This design was run with a modified .lib file in place of the original IHP SG13G2 PDK's. Gate delays, capacitances and power were changed (see the excerpt below), so these are not the results of the original IHP SG13G2. The PDK's .lef, .gds and wire RC files are unchanged.

$ cat src/rtl/iir_p3_pkg.sv
// Shared constants and helpers for the 3-parallel IIR datapath.
// Lane 0 is the oldest sample and sits in the MSB field.
package iir_p3_pkg;

  localparam int IIR_DW    = 32;
  localparam int IIR_LANES = 3;
  localparam int IIR_WW    = IIR_DW * IIR_LANES;

  typedef logic [1:0] lane_t;

  localparam lane_t LAST_LANE = lane_t'(IIR_LANES - 1);

  function automatic logic [IIR_DW-1:0] lane_slice(
    input logic [IIR_WW-1:0] w,
    input lane_t             l
  );
    logic [IIR_DW-1:0] s;
    s = '0;
    unique case (l)
      2'd0:    s = w[2*IIR_DW +: IIR_DW];
      2'd1:    s = w[1*IIR_DW +: IIR_DW];
      2'd2:    s = w[0*IIR_DW +: IIR_DW];
      default: s = '0;
    endcase
    return s;
  endfunction

endpackage

$ cat src/rtl/iir_word_fifo.sv
// Circular word buffer: storage, pointers and explicit level.
// Caller guarantees no write when full and no read when empty.
module iir_word_fifo
  import iir_p3_pkg::*;
#(
  parameter int W     = IIR_WW,
  parameter int DEPTH = 4
) (
  input  logic                   clk,
  input  logic                   rst_n,
  input  logic                   wr_en,
  input  logic [W-1:0]           wr_data,
  input  logic                   rd_en,
  output logic [W-1:0]           rd_data,
  output logic [$clog2(DEPTH):0] level,
  output logic                   full,
  output logic                   empty
);

  localparam int AW = $clog2(DEPTH);
  localparam int LW = AW + 1;

  logic [W-1:0]  mem [DEPTH];
  logic [AW-1:0] wr_ptr;
  logic [AW-1:0] rd_ptr;

  assign rd_data = mem[rd_ptr];
  assign full    = (level == LW'(DEPTH));
  assign empty   = (level == '0);

  always_ff @(posedge clk) begin
    if (wr_en) begin
      mem[wr_ptr] <= wr_data;
    end
  end

  always_ff @(posedge clk or negedge rst_n) begin
    if (!rst_n) begin
      wr_ptr <= '0;
      rd_ptr <= '0;
      level  <= '0;
    end else begin
      if (wr_en) begin
        wr_ptr <= wr_ptr + 1'b1;
      end
      if (rd_en) begin
        rd_ptr <= rd_ptr + 1'b1;
      end
      unique case (1'b1)
        (wr_en & ~rd_en): level <= level + 1'b1;
        (rd_en & ~wr_en): level <= level - 1'b1;
        default:          level <= level;
      endcase
    end
  end

endmodule

$ cat src/rtl/iir_p3_serializer.sv
// Packed 3-lane word to 1-sample-per-beat stream converter.
// Lane 0 of the head word is emitted first.
module iir_p3_serializer
  import iir_p3_pkg::*;
#(
  parameter int DW    = IIR_DW,
  parameter int LANES = IIR_LANES,
  parameter int DEPTH = 4
) (
  input  logic                   clk,
  input  logic                   rst_n,
  input  logic [DW*LANES-1:0]    data_in,
  input  logic                   data_in_en,
  output logic                   in_ready,
  output logic [DW-1:0]          data_out,
  output logic                   data_out_valid,
  input  logic                   data_out_ready,
  output logic                   overflow,
  output logic [$clog2(DEPTH):0] level
);

  logic [DW*LANES-1:0] head;
  logic                full;
  logic                empty;
  lane_t               lane;
  logic [DW-1:0]       hold_q;
  logic                push;
  logic                beat;
  logic                pop;

  assign in_ready       = ~full;
  assign data_out_valid = ~empty;
  assign push           = data_in_en & in_ready;
  assign beat           = data_out_valid & data_out_ready;
  assign pop            = beat & (lane == LAST_LANE);

  // Hold the last shown sample while the buffer is empty.
  assign data_out = data_out_valid ? lane_slice(head, lane)
                                   : hold_q;

  iir_word_fifo #(
    .W     (DW*LANES),
    .DEPTH (DEPTH)
  ) u_fifo (
    .clk     (clk),
    .rst_n   (rst_n),
    .wr_en   (push),
    .wr_data (data_in),
    .rd_en   (pop),
    .rd_data (head),
    .level   (level),
    .full    (full),
    .empty   (empty)
  );

  always_ff @(posedge clk or negedge rst_n) begin
    if (!rst_n) begin
      lane     <= '0;
      overflow <= 1'b0;
      hold_q   <= '0;
    end else begin
      hold_q <= data_out;
      if (beat) begin
        lane <= pop ? lane_t'(0) : lane + 1'b1;
      end
      if (data_in_en & ~in_ready) begin
        overflow <= 1'b1;
      end
    end
  end

endmodule
$ cat config.mk
export PLATFORM = ihp-sg13g2
export DESIGN_NAME = iir_p3_serializer
export DESIGN_NICKNAME = d
export VERILOG_FILES = /design/src/rtl/iir_p3_pkg.sv /design/src/rtl/iir_word_fifo.sv /design/src/rtl/iir_p3_serializer.sv
export SDC_FILE = /design/constraint.sdc
export NUM_CORES = 1
export LEC_CHECK = 0
export BUFFER_PORTS_ARGS = -buffer_cell sg13g2_buf_2
export CAP_MARGIN = 20
export CORE_ASPECT_RATIO = 0.6
export CORE_MARGIN = 22
export CORE_UTILIZATION = 40
export DETAILED_ROUTE_END_ITERATION = 6
export HOLD_SLACK_MARGIN = 0.08
export LIB_FILES = /design/modified/sg13g2_stdcell_typ_1p20V_25C.lib
export PLACE_DENSITY_LB_ADDON = 0.12
export RECOVER_POWER = 100
export SLEW_MARGIN = 20
export SYNTH_ARGS = -nofsm -noshare
export SYNTH_HDL_FRONTEND = slang
export SYNTH_SLANG_ARGS = --single-unit
$ cat constraint.sdc
create_clock -name clk -period 2.1 [get_ports clk]
set_clock_uncertainty 0.1 [all_clocks]
set_input_delay 0.315 -clock clk [delete_from_list [all_inputs] [get_ports clk]]
set_output_delay 0.315 -clock clk [all_outputs]
set_load 0.1 [all_outputs]
$ cat ihp-sg13g2_excerpts/config.mk
# From ihp-sg13g2/config.mk (excerpt)
# A value set with ?= is a default, which the design's own settings replace.
export DONT_USE_CELLS += \
sg13g2_lgcp_1 \
sg13g2_sighold \
sg13g2_slgcp_1 \
sg13g2_dfrbp_2
export IO_PLACER_V ?= Metal2
export IO_PLACER_H ?= Metal3
export MIN_ROUTING_LAYER    ?= Metal2
export MAX_ROUTING_LAYER    ?= Metal5
$ cat ihp-sg13g2_excerpts/tech.lef
# From ihp-sg13g2/lef/sg13g2_tech.lef (excerpt)
LAYER Metal2
  TYPE ROUTING ;
  DIRECTION VERTICAL ;
  PITCH 0.48 ;
  WIDTH 0.20 ;
END Metal2
LAYER Metal3
  TYPE ROUTING ;
  DIRECTION HORIZONTAL ;
  PITCH 0.42 ;
  WIDTH 0.20 ;
END Metal3
LAYER Metal4
  TYPE ROUTING ;
  DIRECTION VERTICAL ;
  PITCH 0.48 ;
  WIDTH 0.20 ;
END Metal4
LAYER Metal5
  TYPE ROUTING ;
  DIRECTION HORIZONTAL ;
  PITCH 0.42 ;
  WIDTH 0.20 ;
END Metal5
# From ihp-sg13g2/lef/sg13g2_stdcell.lef (excerpt)
SITE CoreSite
  CLASS CORE ;
  SIZE 0.48 BY 3.78 ;
END CoreSite
$ cat ihp-sg13g2_excerpts/setRC.tcl
# From ihp-sg13g2/setRC.tcl (excerpt)
# kohm/um and pF/um, for estimates until the routed wires are extracted.
set_layer_rc -layer Metal2 -resistance 2.53519E-03 -capacitance 1.69121E-04
set_layer_rc -layer Metal3 -resistance 1.54329E-03 -capacitance 1.82832E-04
set_layer_rc -layer Metal4 -resistance 6.31424E-04 -capacitance 1.66454E-04
set_layer_rc -layer Metal5 -resistance 6.84051E-04 -capacitance 8.57431E-05
set_wire_rc -signal -resistance 2.07259E-03 -capacitance 1.73072E-04
set_wire_rc -clock -resistance 2.48603E-03 -capacitance 1.44812E-04
$ cat ihp-sg13g2_excerpts/modified/cells.lib
/* modified .lib: these are not the original PDK's values */
/* An excerpt, not the whole library; the values are the modified ones that the flow read. Cells:
   for some kinds of gate, the type with the most total area after synthesis of the first run. It
   also covers part of the worst setup path after synthesis of the first run. Some of that path's
   arcs have their delay table, with only the index points near the path's slews and loads. The
   other tables are samples, cut to their first index points. Other cells, attributes and tables are
   omitted. */
/* /design/modified/sg13g2_stdcell_typ_1p20V_25C.lib (modified) */
library (sg13g2_stdcell_typ_1p20V_25C) {
  delay_model : table_lookup;
  capacitive_load_unit (1,pf);
  leakage_power_unit : "1pW";
  time_unit : "1ns";
  voltage_unit : "1V";
  nom_voltage : 1.2;
  power_lut_template (POWER_7x7ds1) {
    variable_1 : input_transition_time;
    variable_2 : total_output_net_capacitance;
  }
  lu_table_template (TIMING_DELAY_7x7ds1) {
    variable_1 : input_net_transition;
    variable_2 : total_output_net_capacitance;
  }
  power_lut_template (passive_POWER_7x1ds1) {
    variable_1 : input_transition_time;
  }
  cell (sg13g2_a22oi_1) {
    area : 10.8486;
    cell_leakage_power : 144.42;
    pin (Y) {
      direction : "output";
      function : "!((A1*A2)+(B1*B2))";
      max_capacitance : 0.3;
      timing () {
        related_pin : "A1";
        timing_sense : negative_unate;
        timing_type : combinational;
        cell_rise (TIMING_DELAY_7x7ds1) {
          index_1 ("0.0186, 0.0966");
          index_2 ("0.001, 0.0234");
          values ( \
            "0.0757054, 0.25977", \
            "0.114839, 0.306398" \
          );
        }
      }
    }
    pin (A1) {
      direction : "input";
      capacitance : 0.00328983;
      rise_capacitance : 0.0032654;
      fall_capacitance : 0.00331425;
    }
    pin (A2) {
      direction : "input";
      capacitance : 0.00328143;
      rise_capacitance : 0.00333588;
      fall_capacitance : 0.00322699;
    }
    pin (B1) {
      direction : "input";
      capacitance : 0.00322014;
      rise_capacitance : 0.00336555;
      fall_capacitance : 0.00307474;
    }
    pin (B2) {
      direction : "input";
      capacitance : 0.00319631;
      rise_capacitance : 0.00326352;
      fall_capacitance : 0.00312912;
    }
  }
  cell (sg13g2_and4_2) {
    area : 16.3296;
    cell_leakage_power : 113.626;
    pin (X) {
      direction : "output";
      function : "(A*B*C*D)";
      max_capacitance : 0.6;
      timing () {
        related_pin : "A";
        timing_sense : positive_unate;
        timing_type : combinational;
        cell_rise (TIMING_DELAY_7x7ds1) {
          index_1 ("0.0186, 0.0966");
          index_2 ("0.001, 0.0468");
          values ( \
            "0.155074, 0.263537", \
            "0.189906, 0.298607" \
          );
        }
      }
    }
    pin (A) {
      direction : "input";
      capacitance : 0.0032994;
      rise_capacitance : 0.00328728;
      fall_capacitance : 0.00331154;
    }
    pin (B) {
      direction : "input";
      capacitance : 0.00346469;
      rise_capacitance : 0.00351909;
      fall_capacitance : 0.0034103;
    }
    pin (C) {
      direction : "input";
      capacitance : 0.00346164;
      rise_capacitance : 0.00352892;
      fall_capacitance : 0.00339437;
    }
    pin (D) {
      direction : "input";
      capacitance : 0.00347097;
      rise_capacitance : 0.00355132;
      fall_capacitance : 0.00339061;
    }
  }
  cell (sg13g2_buf_16) {
    area : 45.36;
    cell_leakage_power : 831.234;
    pin (X) {
      direction : "output";
      function : "A";
      max_capacitance : 4.8;
      timing () {
        related_pin : "A";
        timing_sense : positive_unate;
        timing_type : combinational;
        cell_rise (TIMING_DELAY_7x7ds1) {
          index_1 ("0.3294, 0.6408");
          index_2 ("0.001, 0.3744");
          values ( \
            "0.179632, 0.274916", \
            "0.236726, 0.343984" \
          );
        }
      }
      internal_power () {
        related_pin : "A";
        rise_power (POWER_7x7ds1) {
          index_1 ("0.0186, 0.0966");
          index_2 ("0.001, 0.3744");
          values ( \
            "0.0578655, 0.0643947", \
            "0.0569556, 0.0614874" \
          );
        }
      }
    }
    pin (A) {
      direction : "input";
      capacitance : 0.0219944;
      rise_capacitance : 0.0223632;
      fall_capacitance : 0.0216256;
    }
  }
  cell (sg13g2_dfrbpq_1) {
    area : 48.9888;
    cell_leakage_power : 367.572;
    pin (Q) {
      direction : "output";
      function : "IQ";
      max_capacitance : 0.3;
      timing () {
        related_pin : "CLK";
        timing_sense : non_unate;
        timing_type : rising_edge;
        cell_rise (TIMING_DELAY_7x7ds1) {
          index_1 ("0.0186, 0.0966");
          index_2 ("0.0648, 0.108, 0.18");
          values ( \
            "0.252556, 0.342213, 0.491596", \
            "0.280984, 0.3707, 0.520178" \
          );
        }
      }
    }
    pin (CLK) {
      direction : "input";
      capacitance : 0.00407143;
      rise_capacitance : 0.00436494;
      fall_capacitance : 0.00372899;
      internal_power () {
        rise_power (passive_POWER_7x1ds1) {
          index_1 ("0.0186, 0.0966, 0.174");
          values ( \
            "0.0109363, 0.0105539, 0.01058" \
          );
        }
      }
    }
    pin (D) {
      direction : "input";
      capacitance : 0.00208684;
      rise_capacitance : 0.00207201;
      fall_capacitance : 0.00210169;
    }
    pin (RESET_B) {
      direction : "input";
      capacitance : 0.00747739;
      rise_capacitance : 0.00749199;
      fall_capacitance : 0.00746522;
    }
    ff (IQ,IQN) {
      clear : "RESET_B'";
      clocked_on : "CLK";
      next_state : "D";
    }
  }
  cell (sg13g2_inv_1) {
    area : 5.4432;
    cell_leakage_power : 37.8019;
    pin (Y) {
      direction : "output";
      function : "!(A)";
      max_capacitance : 0.3;
      timing () {
        related_pin : "A";
        timing_sense : negative_unate;
        timing_type : combinational;
        cell_rise (TIMING_DELAY_7x7ds1) {
          index_1 ("0.0186, 0.0966, 0.174");
          index_2 ("0.0648, 0.108");
          values ( \
            "0.191534, 0.306149", \
            "0.234193, 0.34891", \
            "0.274515, 0.389621" \
          );
        }
      }
    }
    pin (A) {
      direction : "input";
      capacitance : 0.00344094;
      rise_capacitance : 0.00350304;
      fall_capacitance : 0.00337885;
    }
  }
  cell (sg13g2_mux2_1) {
    area : 18.144;
    cell_leakage_power : 118.243;
    pin (X) {
      direction : "output";
      function : "(!S*A0)+(S*A1)";
      max_capacitance : 0.3;
      timing () {
        related_pin : "A0";
        timing_sense : positive_unate;
        timing_type : combinational;
        cell_rise (TIMING_DELAY_7x7ds1) {
          index_1 ("0.0186, 0.0966");
          index_2 ("0.001, 0.0234");
          values ( \
            "0.106535, 0.201764", \
            "0.154424, 0.250102" \
          );
        }
      }
      internal_power () {
        related_pin : "S";
        rise_power (POWER_7x7ds1) {
          index_1 ("0.0186, 0.0966, 0.174");
          index_2 ("0.001, 0.0234");
          values ( \
            "0.00771525, 0.00803876", \
            "0.00763762, 0.00794472", \
            "0.0076111, 0.00785802" \
          );
        }
      }
    }
    pin (A0) {
      direction : "input";
      capacitance : 0.0035591;
      rise_capacitance : 0.00361345;
      fall_capacitance : 0.00350474;
    }
    pin (A1) {
      direction : "input";
      capacitance : 0.0036923;
      rise_capacitance : 0.00374643;
      fall_capacitance : 0.00363817;
    }
    pin (S) {
      direction : "input";
      capacitance : 0.0064644;
      rise_capacitance : 0.00652364;
      fall_capacitance : 0.00640516;
    }
  }
  cell (sg13g2_nand2_1) {
    area : 7.2576;
    cell_leakage_power : 72.3086;
    pin (Y) {
      direction : "output";
      function : "!(A*B)";
      max_capacitance : 0.3;
      timing () {
        related_pin : "B";
        timing_sense : negative_unate;
        timing_type : combinational;
        cell_fall (TIMING_DELAY_7x7ds1) {
          index_1 ("0.3294, 0.6408");
          index_2 ("0.001, 0.0234");
          values ( \
            "0.0738665, 0.198069", \
            "0.09338, 0.261836" \
          );
        }
      }
    }
    pin (A) {
      direction : "input";
      capacitance : 0.00343426;
      rise_capacitance : 0.00348389;
      fall_capacitance : 0.00338462;
    }
    pin (B) {
      direction : "input";
      capacitance : 0.00354396;
      rise_capacitance : 0.00368428;
      fall_capacitance : 0.00340364;
    }
  }
  cell (sg13g2_nor2b_1) {
    area : 9.072;
    cell_leakage_power : 138.073;
    pin (Y) {
      direction : "output";
      function : "!(A+!B_N)";
      max_capacitance : 0.3;
    }
    pin (A) {
      direction : "input";
      capacitance : 0.00344971;
      rise_capacitance : 0.00353691;
      fall_capacitance : 0.0033625;
    }
    pin (B_N) {
      direction : "input";
      capacitance : 0.0026738;
      rise_capacitance : 0.00270943;
      fall_capacitance : 0.00263817;
    }
  }
  cell (sg13g2_nor3_1) {
    area : 9.072;
    pin (Y) {
      direction : "output";
      function : "!(A+B+C)";
      max_capacitance : 0.3;
      timing () {
        related_pin : "A";
        timing_sense : negative_unate;
        timing_type : combinational;
        cell_fall (TIMING_DELAY_7x7ds1) {
          index_1 ("0.0186, 0.0966, 0.174");
          index_2 ("0.001, 0.0234");
          values ( \
            "0.038646, 0.109393", \
            "0.0820179, 0.174685", \
            "0.107699, 0.224881" \
          );
        }
      }
    }
    pin (A) {
      direction : "input";
      capacitance : 0.00355296;
      rise_capacitance : 0.00350475;
      fall_capacitance : 0.00360115;
    }
    pin (B) {
      direction : "input";
      capacitance : 0.00356627;
      rise_capacitance : 0.00355493;
      fall_capacitance : 0.00357762;
    }
    pin (C) {
      direction : "input";
      capacitance : 0.00342054;
      rise_capacitance : 0.00351189;
      fall_capacitance : 0.00332918;
    }
  }
  cell (sg13g2_o21ai_1) {
    area : 9.072;
    cell_leakage_power : 75.984;
    pin (Y) {
      direction : "output";
      function : "!((A1+A2)*B1)";
      max_capacitance : 0.3;
      timing () {
        related_pin : "A1";
        timing_sense : negative_unate;
        timing_type : combinational;
        cell_rise (TIMING_DELAY_7x7ds1) {
          index_1 ("0.0966, 0.174");
          index_2 ("0.0648, 0.108, 0.18");
          values ( \
            "0.411127, 0.636483, 1.01182", \
            "0.432663, 0.658016, 1.03369" \
          );
        }
      }
    }
    pin (A1) {
      direction : "input";
      capacitance : 0.00482132;
      rise_capacitance : 0.00495378;
      fall_capacitance : 0.00468886;
    }
    pin (A2) {
      direction : "input";
      capacitance : 0.00477706;
      rise_capacitance : 0.00504438;
      fall_capacitance : 0.00450973;
    }
    pin (B1) {
      direction : "input";
      capacitance : 0.00458977;
      rise_capacitance : 0.00471846;
      fall_capacitance : 0.00446109;
    }
  }
  cell (sg13g2_or2_1) {
    area : 9.072;
    cell_leakage_power : 58.5964;
    pin (X) {
      direction : "output";
      function : "(A+B)";
      max_capacitance : 0.3;
      timing () {
        related_pin : "A";
        timing_sense : positive_unate;
        timing_type : combinational;
        cell_rise (TIMING_DELAY_7x7ds1) {
          index_1 ("0.0186, 0.0966, 0.174");
          index_2 ("0.001, 0.0234, 0.039");
          values ( \
            "0.0783497, 0.170054, 0.230426", \
            "0.130007, 0.222439, 0.282884", \
            "0.163321, 0.256961, 0.31735" \
          );
        }
      }
    }
    pin (A) {
      direction : "input";
      capacitance : 0.00316;
      rise_capacitance : 0.0031479;
      fall_capacitance : 0.00317208;
    }
    pin (B) {
      direction : "input";
      capacitance : 0.00294031;
      rise_capacitance : 0.00300667;
      fall_capacitance : 0.00287395;
    }
  }
  cell (sg13g2_tiehi) {
    area : 7.2576;
    cell_leakage_power : 39.4849;
    pin (L_HI) {
      direction : "output";
      function : "1";
    }
  }
  cell (sg13g2_xnor2_1) {
    area : 14.5152;
    cell_leakage_power : 186.976;
    pin (Y) {
      direction : "output";
      function : "!(A^B)";
      max_capacitance : 0.3;
      timing () {
        related_pin : "A";
        timing_sense : non_unate;
        timing_type : combinational;
        cell_rise (TIMING_DELAY_7x7ds1) {
          index_1 ("0.0186, 0.0966");
          index_2 ("0.001, 0.0234");
          values ( \
            "0.0685391, 0.234883", \
            "0.103242, 0.275415" \
          );
        }
      }
    }
    pin (A) {
      direction : "input";
      capacitance : 0.00764563;
      rise_capacitance : 0.00769077;
      fall_capacitance : 0.0076005;
    }
    pin (B) {
      direction : "input";
      capacitance : 0.0069201;
      rise_capacitance : 0.00694907;
      fall_capacitance : 0.00689113;
    }
  }
}
Results with the modified .lib:
* Word level (Yosys, flattened, before mapping)
Memories as Yosys holds them, arrays and structs flattened.
Cells that the tools add are included.
** Storage, ports and cells
- RAM bits :: 384
- Output and inout bits :: 38
- Memories kept :: 1
- Word-level logic and storage cells :: 34
- Flip-flop bits (word level) :: 42
- Bits of input ports :: 100
** Memories
- u_fifo.mem :: depth 4, bits a word 96, read ports 1, clocked after Yosys merged registers in 0, write ports 1, RTL line iir_word_fifo.sv:23 : logic [W-1:0] mem [DEPTH];
** Operators by class
- Multiplexer cells :: 6
- Add/sub/neg operators :: 5
- Reduce and logical (&&, ||, !) cells :: 3
- Equal/unequal tests :: 3
- Bitwise logic cells :: 10
** Operators with widths (count)
- 32-bit one-hot mux with 3 select lines :: 1
- 32-bit two-way mux :: 1
- 2-bit by 1-bit adder with 2-bit output, second input constant :: 3
- 1-bit bitwise AND :: 6
- 3-bit one-hot mux with 2 select lines :: 1
- 1-bit inverter :: 4
- 3-bit by 1-bit adder with 3-bit output, second input constant :: 1
- 3-bit equality test, second input constant :: 1
- 3-bit zero test :: 1
- 3-bit by 1-bit subtractor with 3-bit output, second input constant :: 1
- 2-bit by 1-bit equality test with 1-bit output, second input constant :: 1
- 2-bit equality test, second input constant :: 1
- 2-bit zero test :: 1
- 1-bit two-way mux :: 2
- 2-bit two-way mux :: 1
- 2-bit nonzero test :: 1

* Logic depth before layout (Yosys ltp)
Gate-level depths: netlist of the first run.
- Word-level depth :: 7
- Gate-level depth with buffers :: 8

* Hierarchy
A second synthesis of the first run with hierarchy kept.
** Unflattened totals
- Cells, all modules :: 1193
- Area, all modules :: 35163.6 um^2
** By module, submodules not included
- iir_word_fifo :: area each 31565.1 um^2, cells each 962, instances 1
- iir_p3_serializer :: area each 3598.6 um^2, cells each 231, instances 1

* Worst setup path after synthesis of the first run
Ideal clock, no wire load.
- Kind :: flip-flop to output port
- Start point :: reg u_fifo.level[0]
- End point :: out data_out[10]
- Setup slack :: -400 ps
- Cell stages (with the launch flop) :: 8
- Path buffers :: 3
- Data required time :: 1685 ps
- Arrival time :: 2085 ps
- Cell sequence :: dfrbpq_1 buf_16 nor3_1 buf_2 inv_1 nand2_1 buf_2 o21ai_1
** Between the ends
- Longest elaborated chain between the ends :: 2
** Ends and longest elaborated chain
- from (decl) :: RTL line iir_word_fifo.sv:15 : output logic [$clog2(DEPTH):0] level,
- from (signal assigned) :: RTL line iir_word_fifo.sv:50 : (wr_en & ~rd_en): level <= level + 1'b1;
- from (signal assigned) :: RTL line iir_word_fifo.sv:51 : (rd_en & ~wr_en): level <= level - 1'b1;
- from (signal assigned) :: RTL line iir_word_fifo.sv:52 : default: level <= level;
- 3-bit zero test :: RTL line iir_word_fifo.sv:29 : assign empty = (level == '0);
- 32-bit two-way mux :: RTL line iir_p3_serializer.sv:38 : assign data_out = data_out_valid ? lane_slice(head, lane)
- to (decl) :: RTL line iir_p3_serializer.sv:15 : output logic [DW-1:0] data_out,
Every way passes these cells.

* Worst setup path after layout of the first run
- Start point :: in data_in_en
- End point :: mem u_fifo.mem[1][9] (netlist name)
** Between the ends
- Longest elaborated chain between the ends :: 3
** Ends and longest elaborated chain
- from (decl) :: RTL line iir_p3_serializer.sv:13 : input logic data_in_en,
- 1-bit bitwise AND :: RTL line iir_p3_serializer.sv:33 : assign push = data_in_en & in_ready;
- 1-bit two-way mux :: RTL line iir_word_fifo.sv:32 : if (wr_en) begin
- 1-bit two-way mux (implied by the code) :: RTL line iir_word_fifo.sv:33 : mem[wr_ptr] <= wr_data;
- to (decl) :: RTL line iir_word_fifo.sv:23
Every way passes these cells.

* The excerpt's cells in the synthesized netlist of the first run
** Cells by type
- dfrbpq_1 :: count 426, area 20869.2 um^2
- mux2_1 :: count 379, area 6876.6 um^2
- buf_16 :: count 14, area 635.0 um^2
- a22oi_1 :: count 32, area 347.2 um^2
- nor2b_1 :: count 37, area 335.7 um^2
- o21ai_1 :: count 34, area 308.4 um^2
- xnor2_1 :: count 4, area 58.1 um^2
- inv_1 :: count 7, area 38.1 um^2
- nand2_1 :: count 4, area 29.0 um^2
- nor3_1 :: count 3, area 27.2 um^2
- and4_2 :: count 1, area 16.3 um^2
- or2_1 :: count 1, area 9.1 um^2
- tiehi :: count 1, area 7.3 um^2
- other types (19) :: count 231, area 5365.2 um^2
- all cells :: count 1174, area 34922.4 um^2

* Worst setup path after synthesis of the first run, arc by arc
Ideal clock, no wire load.
** Launch
- Kind :: flip-flop to output port
- Launch clock arrival :: 0.0000 ns
** Arc by arc
- dfrbpq_1 :: timing arc CLK->Q, edge in and out rise->rise, input slew 0.0000 ns, load 0.1224 pF, arc delay 0.3652 ns
- buf_16 :: timing arc A->X, edge in and out rise->rise, input slew 0.3750 ns, load 0.0379 pF, arc delay 0.1976 ns
- nor3_1 :: timing arc A->Y, edge in and out rise->fall, input slew 0.0463 ns, load 0.0033 pF, arc delay 0.0622 ns
- buf_2 :: timing arc A->X, edge in and out fall->fall, input slew 0.0434 ns, load 0.0285 pF, arc delay 0.1284 ns
- inv_1 :: timing arc A->Y, edge in and out fall->rise, input slew 0.0655 ns, load 0.1074 pF, arc delay 0.3302 ns
- nand2_1 :: timing arc B->Y, edge in and out rise->fall, input slew 0.4204 ns, load 0.0193 pF, arc delay 0.1919 ns
- buf_2 :: timing arc A->X, edge in and out fall->fall, input slew 0.1371 ns, load 0.0469 pF, arc delay 0.2033 ns
- o21ai_1 :: timing arc A1->Y, edge in and out fall->rise, input slew 0.0978 ns, load 0.1021 pF, arc delay 0.6059 ns
** At the end point
- Arrival time :: 2.0846 ns
- Data required time :: 1.6850 ns
- Setup slack :: -0.3996 ns

Results with the modified .lib:
==> results of run 1 <==
==> report_power, final <==
group / internal, mW / switching (mW) / total (mW)
sequential: 16.5 / 1.63 / 18.1
combinational: 7.51 / 8.17 / 15.7
clock: 3.56 / 3.05 / 6.61
==> state kept, by name, indices dropped and copies added, names as in the netlist <==
register,count
hold_q,32
u_fifo.level,3
lane,2
overflow,1
u_fifo.mem,384
u_fifo.wr_ptr,2
u_fifo.rd_ptr,2
==> per-layer routing <==
layer	vias up	wire length [um]
Metal3	50	35730
Metal2	5169	32490
Metal1	6016	-
Metal5	-	13
Metal4	5	428
==> how the worst min path moves through the flow <==
stage / to / cells past startpoint / from
after floorplan: u_fifo.wr_ptr[0] / 1 / u_fifo.wr_ptr[0]
after detailed placement: overflow / 2 / overflow
after global routing: u_fifo.mem[2][84] / 2 / data_in[84]
final: u_fifo.mem[1][65] / 2 / data_in[65]
after global placement: overflow / 2 / overflow
after CTS: u_fifo.mem[2][84] / 2 / data_in[84]
==> cells in the final DEF, fill, tap and decap left out, types with 4 or more instances in the layout <==
cell type	netlist	routed
dfrbpq_1	426	421
tiehi	1	384
mux2_1	379	379
buf_2	15	140
mux4_1	95	95
buf_1	19	95
buf_16	14	92
dlygate4sd3_1	0	81
buf_8	22	68
o21ai_1	34	34
a22oi_1	32	32
a21oi_2	1	24
buf_4	19	21
nor2b_2	0	19
nor2b_1	37	18
a21oi_1	38	15
mux2_2	7	7
inv_1	7	6
dfrbpq_2	0	5
nand2_1	4	4
xnor2_1	4	4
==> area by class of cell <==
cell class | instances | area (um^2)
tie | 384 | 2787
inverter | 7 | 43.55
fill | 4417 | 40840
sequential | 426 | 20880
clock inverter | 1 | 18.14
timing repair buffer | 432 | 6416
multi-input combinational | 651 | 12510
clock buffer | 65 | 2948
==> worst max-delay path, delay by kind of cell <==
| kind | cells | cell delay (ns) |
|---|---|---|
| AND/OR/NAND/NOR | 1 | 0.49 |
| multiplexers | 1 | 0.33 |
| buffers and inverters | 4 | 1.05 |
| AO/OA/AOI/OAI | 1 | 0.31 |
==> timing repair <==
item                                    4_1_cts  5_1_grt
resized for setup                           146       33
endpoints found under the setup margin       32       33
hold buffers                                 81        0
endpoints found under the hold margin       272        0
setup buffers                                25       18
pin swaps                                    26       21
==> per-stage QoR <==
step	area [um^2]	TNS (ns)	hold slack, ns	utilization	total power [mW]
floorplan	37710	0	0.1797	-	27.80
global placement	39790	0	0.1307	0.4603	32.04
detailed placement	39800	-1.934	0.1334	0.4604	32.13
CTS	45340	-6.507	0.08179	0.5246	40.43
global route	45600	-27.35	0.09281	0.5275	42.05
finish	45600	-12.38	0.1319	0.5275	40.39
==> synth_stat cells, drive strengths merged <==
library cell	n
dfrbpq	426
mux2	386
mux4	95
buf	89
a21oi	39
nor2b	37
o21ai	34
a22oi	32
inv	7
nor3	5
nand2	4
nor2	4
xnor2	4
a21o	2
nand3b	2
a221oi	1
and2	1
and3	1
and4	1
nand3	1
or2	1
tiehi	1
xor2	1
==> kinds of logic after synthesis <==
group	Yosys count	share of synthesized area
xor gates and xnor gates	5	0.002078
and+or+nand+nor	57	0.01543
muxes	481	0.3046
buffers and inverters	96	0.04988
AOI/OAI and AO/OA	108	0.03026
other	1	0.0002078
DFF	426	0.5976
==> metrics.txt, run 1 <==
port bufs=137; drt drc=0; share of cells above drive strength 1=0.1953; total number of vias=11,240; area added between synthesis and finish=30.56%; Iter 0 DRT Violations=260; VDD IR max=23.84 mV; GP Congestion=0.4896; first-pass GRT wire length=101.3 mm; global-route track usage on Metal4=0.00003688; Final Non-Filler Cells=1,966; WL/cell=34.92 um; Die Footprint=0.1161 mm^2; initial antenna violation count=0; vias in the first global route=13,000; GRT busiest layer=Metal2; worst-path fanout max=8; post-synth cell types=32; synthesized area=0.03492 mm^2; YS warnings=1; final period utilization=1.100; Die W=425.5 um; pin count of the biggest net entering global routing=9; outcome=complete, but fails checks; DRT antenna net count=0; # clock sinks=426; Nets=2,065; DRT Pass-1 Iters=4; # Max-Cap Violations=0; Critical Path Start=data_in_en; dpl cells=1,783; cells on worst reg2reg path=17; Synth area leaders=dfrbpq_1 (60%), mux2_1 (20%), mux4_1 (10%); clk buf depth=3; RSZ-0062 raised after global routing=yes; Metal2 Usage GRT=0.1593; clock root cell=buf_16; Most Frequent Cell on Critical Path=buf_1; Max Clk Rate=432.8 MHz; H-Tree Depth=3; Worst path max stage delay=0.49 ns; Max Transition Viols Final=0; Crit-path slowest cell=and3_1; CTS tree=done; CP endpoint kind=register; Cells after Synth=1,174; dpl ws=-0.3144 ns; Syn Area/Cell=29.75 um^2; top-area cell type share of the netlist area=0.5976; leakage=1984 nW; CP cell instances=dlygate4sd3_1 > buf_1 > inv_1 > a21oi_1 > and3_1 > buf_1 > mux2_1; worst r2r dst=hold_q[15]; post-synthesis register bit count=426; Starting Density=0.4040; CP Data Arrival Time=2.49 ns; Routed WL=68.66 mm; antenna cells=0; grt total ovfl=0; cell taking the most area after synthesis=dfrbpq_1; tap cells=0; post-detail-place hpwl=52.70 mm; CTS clk-pin slew, worst paths=0.03 ns; fin worst setup slack=-0.2107 ns; Metal3 Use GR=0.1465; Final setup viols=139; worst path required time=2.28 ns; worst setup path endpoint=u_fifo.mem[1][9]; Vias per Instance=5.717; fin crit period=2.311 ns; Worst-Margin Slew=0.5112 ns; startpoint types=input port; max-fanout violation count=0; gr usage total=0.07633; Core Region=0.08644 mm^2; pwr dens=885.8 mW/mm^2; type of the worst min-delay path=input port to register; FF-to-FF setup slack=-0.17 ns; Final Hold Viols=0; IO Count=138; Clk Latency, worst-skew pair=0.38 ns; critical path class=input port to register; die height=272.9 um; failing checks=negative setup slack; Seq/Total Area, Yosys=0.5976; placement row count=60; worst r2r src=u_fifo.rd_ptr[0]; TritonCTS Buffers=63; relative slew slack=0.7961
Note: power is estimated with default switching activity, not from simulation.
==> run 2: changes to the inputs <==
--- a/config.mk
+++ b/config.mk
@@ -15,6 +15,7 @@
 export LIB_FILES = /design/modified/sg13g2_stdcell_typ_1p20V_25C.lib
 export PLACE_DENSITY_LB_ADDON = 0.12
 export RECOVER_POWER = 100
+export REMOVE_ABC_BUFFERS = 1
 export SLEW_MARGIN = 20
 export SYNTH_ARGS = -nofsm -noshare
 export SYNTH_HDL_FRONTEND = slang
Results with the modified .lib:
==> run 2 against run 1 <==
  * The flow still finishes with violations (negative setup slack)
  * Cell count is 1.7% higher
  * Clock power hardly changed
  * Total power is 1.2% lower
  * Routed wire length is 3.2% lower
  * Register-to-register slack better by 0.05 ns
  * Clock-buffer cell count stayed put
  * First-iteration DRC count is 37% higher
  * Utilization is 0.27 points higher
  * Sequential share of layout area is 0.24 points lower
  * Worst setup slack better by 0.077 ns
  * Largest power group unchanged
==> metrics.txt, run 2 (same netlist as run 1, synthesis figures left out) <==
fin worst setup slack=-0.1337 ns (+0.07702 ns); Crit-path slowest cell=mux4_1; gr usage total=0.07379 (-0.002536); commonest non-fill, non-tap cells in the layout=dfrbpq_1 (423), tiehi (384), mux2_1 (379); Nets=2,099 (+1.6%); Routed WL=66.48 mm (-3.2%); vias in the first global route=12,950 (-0.34%); pwr dens=870.7 mW/mm^2 (-1.7%); Final Non-Filler Cells=2,000 (+1.7%); Total Power=39.91 mW (-1.2%); clk buf depth=3 (unchanged); Metal4 Wirelength=470 um (+9.8%); Seq pwr share=0.453 (+0.005); worst path required time=1.68 ns (-0.60 ns); WL Metal2=34.59 mm (+6.5%); commonest non-fill, non-tap cell in the layout=dfrbpq_1; Sw Pwr=12.58 mW (-2.0%); IO Count=138 (unchanged); Clk Latency, worst-skew pair=0.38 ns (about the same); clock root cell=buf_16; setup tns final=-2.664 ns (+9.711 ns); Core Region=0.08644 mm^2 (unchanged); WL/cell=33.24 um (-4.8%); first-pass GRT wire length=99.27 mm (-2.0%); DRT Pass-1 Iters=4 (unchanged); worst-path fanout max=8 (unchanged); Vias per Instance=5.695 (-0.39%); type of the worst min-delay path=input port to register; Metal3 routed WL=31.42 mm (-12%); post-detail-place hpwl=48.08 mm (-8.8%); # Max-Cap Violations=0 (unchanged); CP endpoint kind=primary output; failing checks=negative setup slack; Max Transition Viols Final=0 (unchanged); CTS tree=done; Final setup viols=33 (-76%); Clock Power Share=0.166 (+0.002); leakage=1974 nW (-0.48%); tap cells=0 (unchanged); outcome=complete, but fails checks; Die Footprint=0.1161 mm^2 (unchanged); CP Data Arrival Time=1.82 ns (-0.67 ns); placement row count=60 (unchanged); total number of vias=11,390 (+1.3%); Worst-Margin Slew=0.4896 ns (-0.02158 ns); CP cell instances=buf_16 > buf_8 > buf_16 > mux4_1 > nor2b_2 > a21oi_2 > o21ai_1 > buf_8; RSZ-0062 raised after global routing=yes; final period utilization=1.064 (-0.03668); CTS clk-pin slew, worst paths=0.03 ns (about the same); Largest register FFs=384 (unchanged); startpoint types=register; switch share=0.3153 (-0.002727); relative slew slack=0.8047 (+0.008609); dpl cells=1,764 (-1.1%); Die W=425.5 um (unchanged); port bufs=137 (unchanged); grt total ovfl=0 (unchanged); Iter 0 DRT Violations=356 (+37%); die height=272.9 um (unchanged); H-Tree Depth=3 (unchanged); Worst path max stage delay=0.28 ns (-0.21 ns); critical path class=register to primary output; VDD IR max=25.40 mV (+6.6%); initial antenna violation count=0 (unchanged); share of cells above drive strength 1=0.1975 (+0.002180); pin count of the biggest net entering global routing=9 (unchanged); Comb pwr share=0.381 (-0.007); Final Hold Viols=0 (unchanged); Starting Density=0.4040 (unchanged); Largest regs=u_fifo.mem x384, hold_q x32, u_fifo.level x3; P_int=27.32 mW (-0.81%); Fillers=4,421 (+0.091%); fin crit period=2.234 ns (-0.07702 ns); drt drc=0 (unchanged); TritonCTS Buffers=63 (unchanged); DRT antenna net count=0 (unchanged); GP Congestion=0.4861 (-0.71%); Max Clk Rate=447.7 MHz (+3.4%); area added between synthesis and finish=31.24%; Most flops, register=u_fifo.mem; # clock sinks=426 (unchanged); max-fanout violation count=0 (unchanged); antenna cells=0 (unchanged)
## run 2: changes by cell type in the layout (fill, tap and decap cells not counted), sizes merged
| cell | delta |
|---|---|
| dlygate4sd3 | +8 |
| buf | +26 |
## run 2: timing repair
action | in CTS | in global routing
setup buffers | 43 | 42
resized for setup | 163 | 49
endpoints found under the setup margin | 32 | 65
hold endpoints to repair | 305 | 0
pin swaps | 22 | 33
hold buffers | 89 | 0
## run 2: final timing paths
check,from,to,slack [ns],depth (start not counted)
hold reg to reg,overflow,overflow,0.13,2
setup reg to reg,u_fifo.rd_ptr[0],hold_q[26],-0.12,16
setup / recovery,u_fifo.rd_ptr[0],data_out[31],-0.13,8
min in group asynchronous,rst_n,hold_q[2],0.65,2
hold / removal,data_in[89],u_fifo.mem[1][89],0.12,2
max in group asynchronous,rst_n,hold_q[10],0.79,3
## run 2: worst max-delay path: cells and delay by family, from the launching register on
kind | cells | cell delay, ns
compound gates | 2 | 0.25
buf+inv | 4 | 0.53
flops | 1 | 0.22
mux | 1 | 0.28
simple gates | 1 | 0.17
## run 2: layout make-up
type	instances	area [um^2]	area share
clock inverter	1	18.14	0.0003959
inverter	7	38.10	0.0008313
timing repair buffer	466	6628	0.1446
clock buffer	65	2948	0.06433
sequential	426	20870	0.4554
tie	384	2787	0.06081
multi-input combinational	651	12540	0.2736
## run 2: power by group through the flow
stage	clock (mW)	sequential [mW]	combinational, mW
after global routing	6.98	18.4	16.2
after detailed placement	0	18.2	12.6
after global placement	0	18.2	12.6
final	6.61	18.1	15.2
after CTS	6.69	18.1	14.7
after floorplan	0	18.4	10.5
## run 2: metal layers
layer   vias up  part of all wire  GRT usage
Metal5        -                 0          0
Metal4        0            0.0071  0.0007375
Metal3       67              0.47     0.1288
Metal2     5221              0.52     0.1699
Metal1     6102                 -          -
## run 2: through the flow
stage / hold WS (ns) / setup slack (ns) / area (um^2) / util
2_1_floorplan: 0.1797 / -3.724 / 36000 / -
3_3_place_gp: 0.1164 / 0.009316 / 39140 / 0.4528
3_5_place_dp: 0.1237 / -0.1215 / 39150 / 0.4529
4_1_cts: 0.08323 / -0.2024 / 45130 / 0.5221
5_1_grt: 0.09031 / -0.2955 / 45830 / 0.5302
6_report: 0.1219 / -0.1337 / 45830 / 0.5302
==> run 3: changes to the inputs <==
--- a/config.mk
+++ b/config.mk
@@ -5,10 +5,9 @@
 export SDC_FILE = /design/constraint.sdc
 export NUM_CORES = 1
 export LEC_CHECK = 0
-export BUFFER_PORTS_ARGS = -buffer_cell sg13g2_buf_2
+export BUFFER_PORTS_ARGS = -buffer_cell sg13g2_buf_1
 export CAP_MARGIN = 20
 export CORE_ASPECT_RATIO = 0.6
-export CORE_MARGIN = 22
 export CORE_UTILIZATION = 40
 export DETAILED_ROUTE_END_ITERATION = 6
 export HOLD_SLACK_MARGIN = 0.08
Results with the modified .lib:
==> run 3 against run 2 <==
  * The run still ends with negative setup slack unresolved
  * Routed wire length decreased by 4.5%
  * Non-clock buffer count decreased by 127
  * Clock power barely moved
  * Register-to-register slack better by 0.12 ns
  * Hold slack improved by 0.0078 ns
  * Clock-buffer cell count unchanged
  * Global-route usage grew 0.12 points
  * Cell count fell by 6.4%
  * First-iteration DRC count up 7.0%
  * Critical path type unchanged
  * Largest cell class unchanged
  * Highest routed layer unchanged
==> metrics.txt, run 3 (same netlist as run 1, synthesis figures left out) <==
Cell Area, Placed=0.03948 mm^2 (+0.85%); commonest non-fill, non-tap cell in the layout=dfrbpq_1; CP cell instances=buf_16 > buf_16 > mux4_1 > nor2b_2 > a21oi_2 > o21ai_1 > buf_8; GP Congestion=0.4673 (-3.9%); placement row count=60 (unchanged); vias in the first global route=12,520 (-3.4%); Max Transition Viols Final=0 (unchanged); RSZ-0062 raised after global routing=yes; Most Frequent Cell on Critical Path=buf_16; clock root cell=buf_16; post-route cell area=0.04358 mm^2 (-4.9%); first-pass GRT wire length=95.40 mm (-3.9%); WL/cell=33.90 um (+2.0%); fin worst setup slack=-0.04021 ns (+0.09345 ns); port bufs=137 (unchanged); critical path's top delay family=buffers and inverters; # clock sinks=426 (unchanged); worst path required time=1.68 ns (about the same); Seq pwr share=0.463 (+0.010); clk buf depth=3 (unchanged); Final Hold Viols=0 (unchanged); area added between synthesis and finish=24.79%; initial antenna violation count=0 (unchanged); antenna cells=0 (unchanged); worst-path fanout max=8 (unchanged); relative slew slack=0.7873 (-0.01740); fin crit period=2.140 ns (-0.09345 ns); DRT Pass-1 Iters=4 (unchanged); drt drc=0 (unchanged); Total Power=38.97 mW (-2.3%); Vias per Instance=5.840 (+2.5%); total number of vias=10,940 (-4.0%); Max Clk Rate=467.2 MHz (+4.4%); switch share=0.3121 (-0.003154); type of the worst min-delay path=register to register; Comb pwr share=0.367 (-0.014); H-Tree Depth=3 (unchanged); outcome=complete, but fails checks; commonest non-fill, non-tap cells in the layout=dfrbpq_1 (422), tiehi (384), mux2_1 (379); post-detail-place hpwl=47.22 mm (-1.8%); CP endpoint kind=primary output; Sw Pwr=12.16 mW (-3.3%); Metal3 Use GR=0.1375 (+0.008641); Worst-Margin Slew=0.5332 ns (+0.04363 ns); Starting Density=0.4040 (unchanged); Most flops, register=u_fifo.mem; Largest register FFs=384 (unchanged); Util after Layout=0.5042 (-0.02607); CP Data Arrival Time=1.73 ns (-0.09 ns); Worst path max stage delay=0.27 ns (about the same); share of cells above drive strength 1=0.1447 (-0.05281); leakage=2039 nW (+3.3%); Core Region=0.08644 mm^2 (unchanged); pin count of the biggest net entering global routing=9 (unchanged); Die W=416.5 um (-2.1%); VDD IR max=15.38 mV (-39%); gr usage total=0.07494 (+0.001152); Iter 0 DRT Violations=381 (+7.0%); Final setup viols=18 (-45%); TritonCTS Buffers=63 (unchanged); Crit-path slowest cell=mux4_1; Nets=1,972 (-6.1%); IO Count=138 (unchanged); CTS clk-pin slew, worst paths=0.03 ns (about the same); failing checks=negative setup slack; Routed WL=63.50 mm (-4.5%); # Max-Cap Violations=0 (unchanged); dpl ws=-0.1056 ns (+0.01591 ns); CTS tree=done; P_int=26.81 mW (-1.9%); die height=263.9 um (-3.3%); tap cells=0 (unchanged); max-fanout violation count=0 (unchanged); setup tns final=-0.3162 ns (+2.348 ns); grt total ovfl=0 (unchanged); startpoint types=register; pwr dens=894.3 mW/mm^2 (+2.7%); Clock Power Share=0.170 (+0.004); Largest regs=u_fifo.mem x384, hold_q x32, u_fifo.level x3; Die Footprint=0.1099 mm^2 (-5.3%); critical path class=register to primary output; DRT antenna net count=0 (unchanged); Clk Latency, worst-skew pair=0.38 ns (about the same); GRT busiest layer=Metal2; global-route track usage on Metal4=0.0001530 (-0.0005846); CP bufs+invs=3 (-1); Metal2 Usage GRT=0.1638 (-0.006007); final period utilization=1.019 (-0.04450)
-- run 3: cell types whose count changed in the layout (fill, tap and decap cells not counted), sizes merged --
cell / change
dlygate4sd3: -84
buf: -43
-- run 3: cell type report --
type | count | area [um^2]
flip-flops and latches | 426 | 20880
clock inverters | 1 | 18.14
repair buffers | 339 | 4429
tie cells | 384 | 2787
multi-input cells | 651 | 12480
clock buffers | 65 | 2948
fillers | 4532 | 42860
inverters | 7 | 38.10
-- run 3: per-layer routing --
layer | vias up | wire [um]
Metal1 | 5843 | -
Metal5 | - | 0
Metal4 | 0 | 447
Metal3 | 54 | 31230
Metal2 | 5041 | 31830
-- run 3: what timing repair did --
| item | 4_1_cts | 5_1_grt |
|---|---|---|
| endpoints found under the setup margin | 47 | 72 |
| hold endpoints to repair | 6 | 0 |
| pin swaps | 19 | 19 |
| gates resized for setup | 105 | 32 |
| hold buffers | 5 | 0 |
| setup buffers | 18 | 14 |
-- run 3: worst register-to-register path, stage delays in order (launching register included) --
cell      delay (ns)
dfrbpq_1        0.14
buf_1           0.18
a21oi_1         0.36
and3_1          0.50
buf_1           0.39
mux2_2          0.34
-- run 3: final timing paths --
path / startpoint / to / slack (ns) / cells past startpoint
hold reg to reg: overflow / overflow / 0.13 / 2
setup reg to reg: u_fifo.level[2] / u_fifo.mem[1][95] / 0 / 5
max in group asynchronous: rst_n / hold_q[29] / 0.84 / 3
hold / removal: overflow / overflow / 0.13 / 2
setup / recovery: u_fifo.rd_ptr[0] / data_out[11] / -0.04 / 7
min in group asynchronous: rst_n / hold_q[21] / 0.44 / 1
-- run 3: power by group through the flow --
stage	logic (mW)	registers [mW]	clock network, mW
6_report	14.3	18.1	6.63
5_1_grt	15.2	18.4	6.99
4_1_cts	14.3	18.1	6.71
3_5_place_dp	13.5	18.2	0
3_3_place_gp	13.4	18.1	0
2_1_floorplan	10.5	18.4	0
-- run 3: metrics by stage --
| step | std cells | hold WS, ns |
|---|---|---|
| 2_1_floorplan | 1468 | 0.1797 |
| 3_3_place_gp | 1769 | 0.1167 |
| 3_5_place_dp | 1770 | 0.1205 |
| 4_1_cts | 1859 | 0.08032 |
| 5_1_grt | 1873 | 0.09566 |
| 6_report | 1873 | 0.1298 |
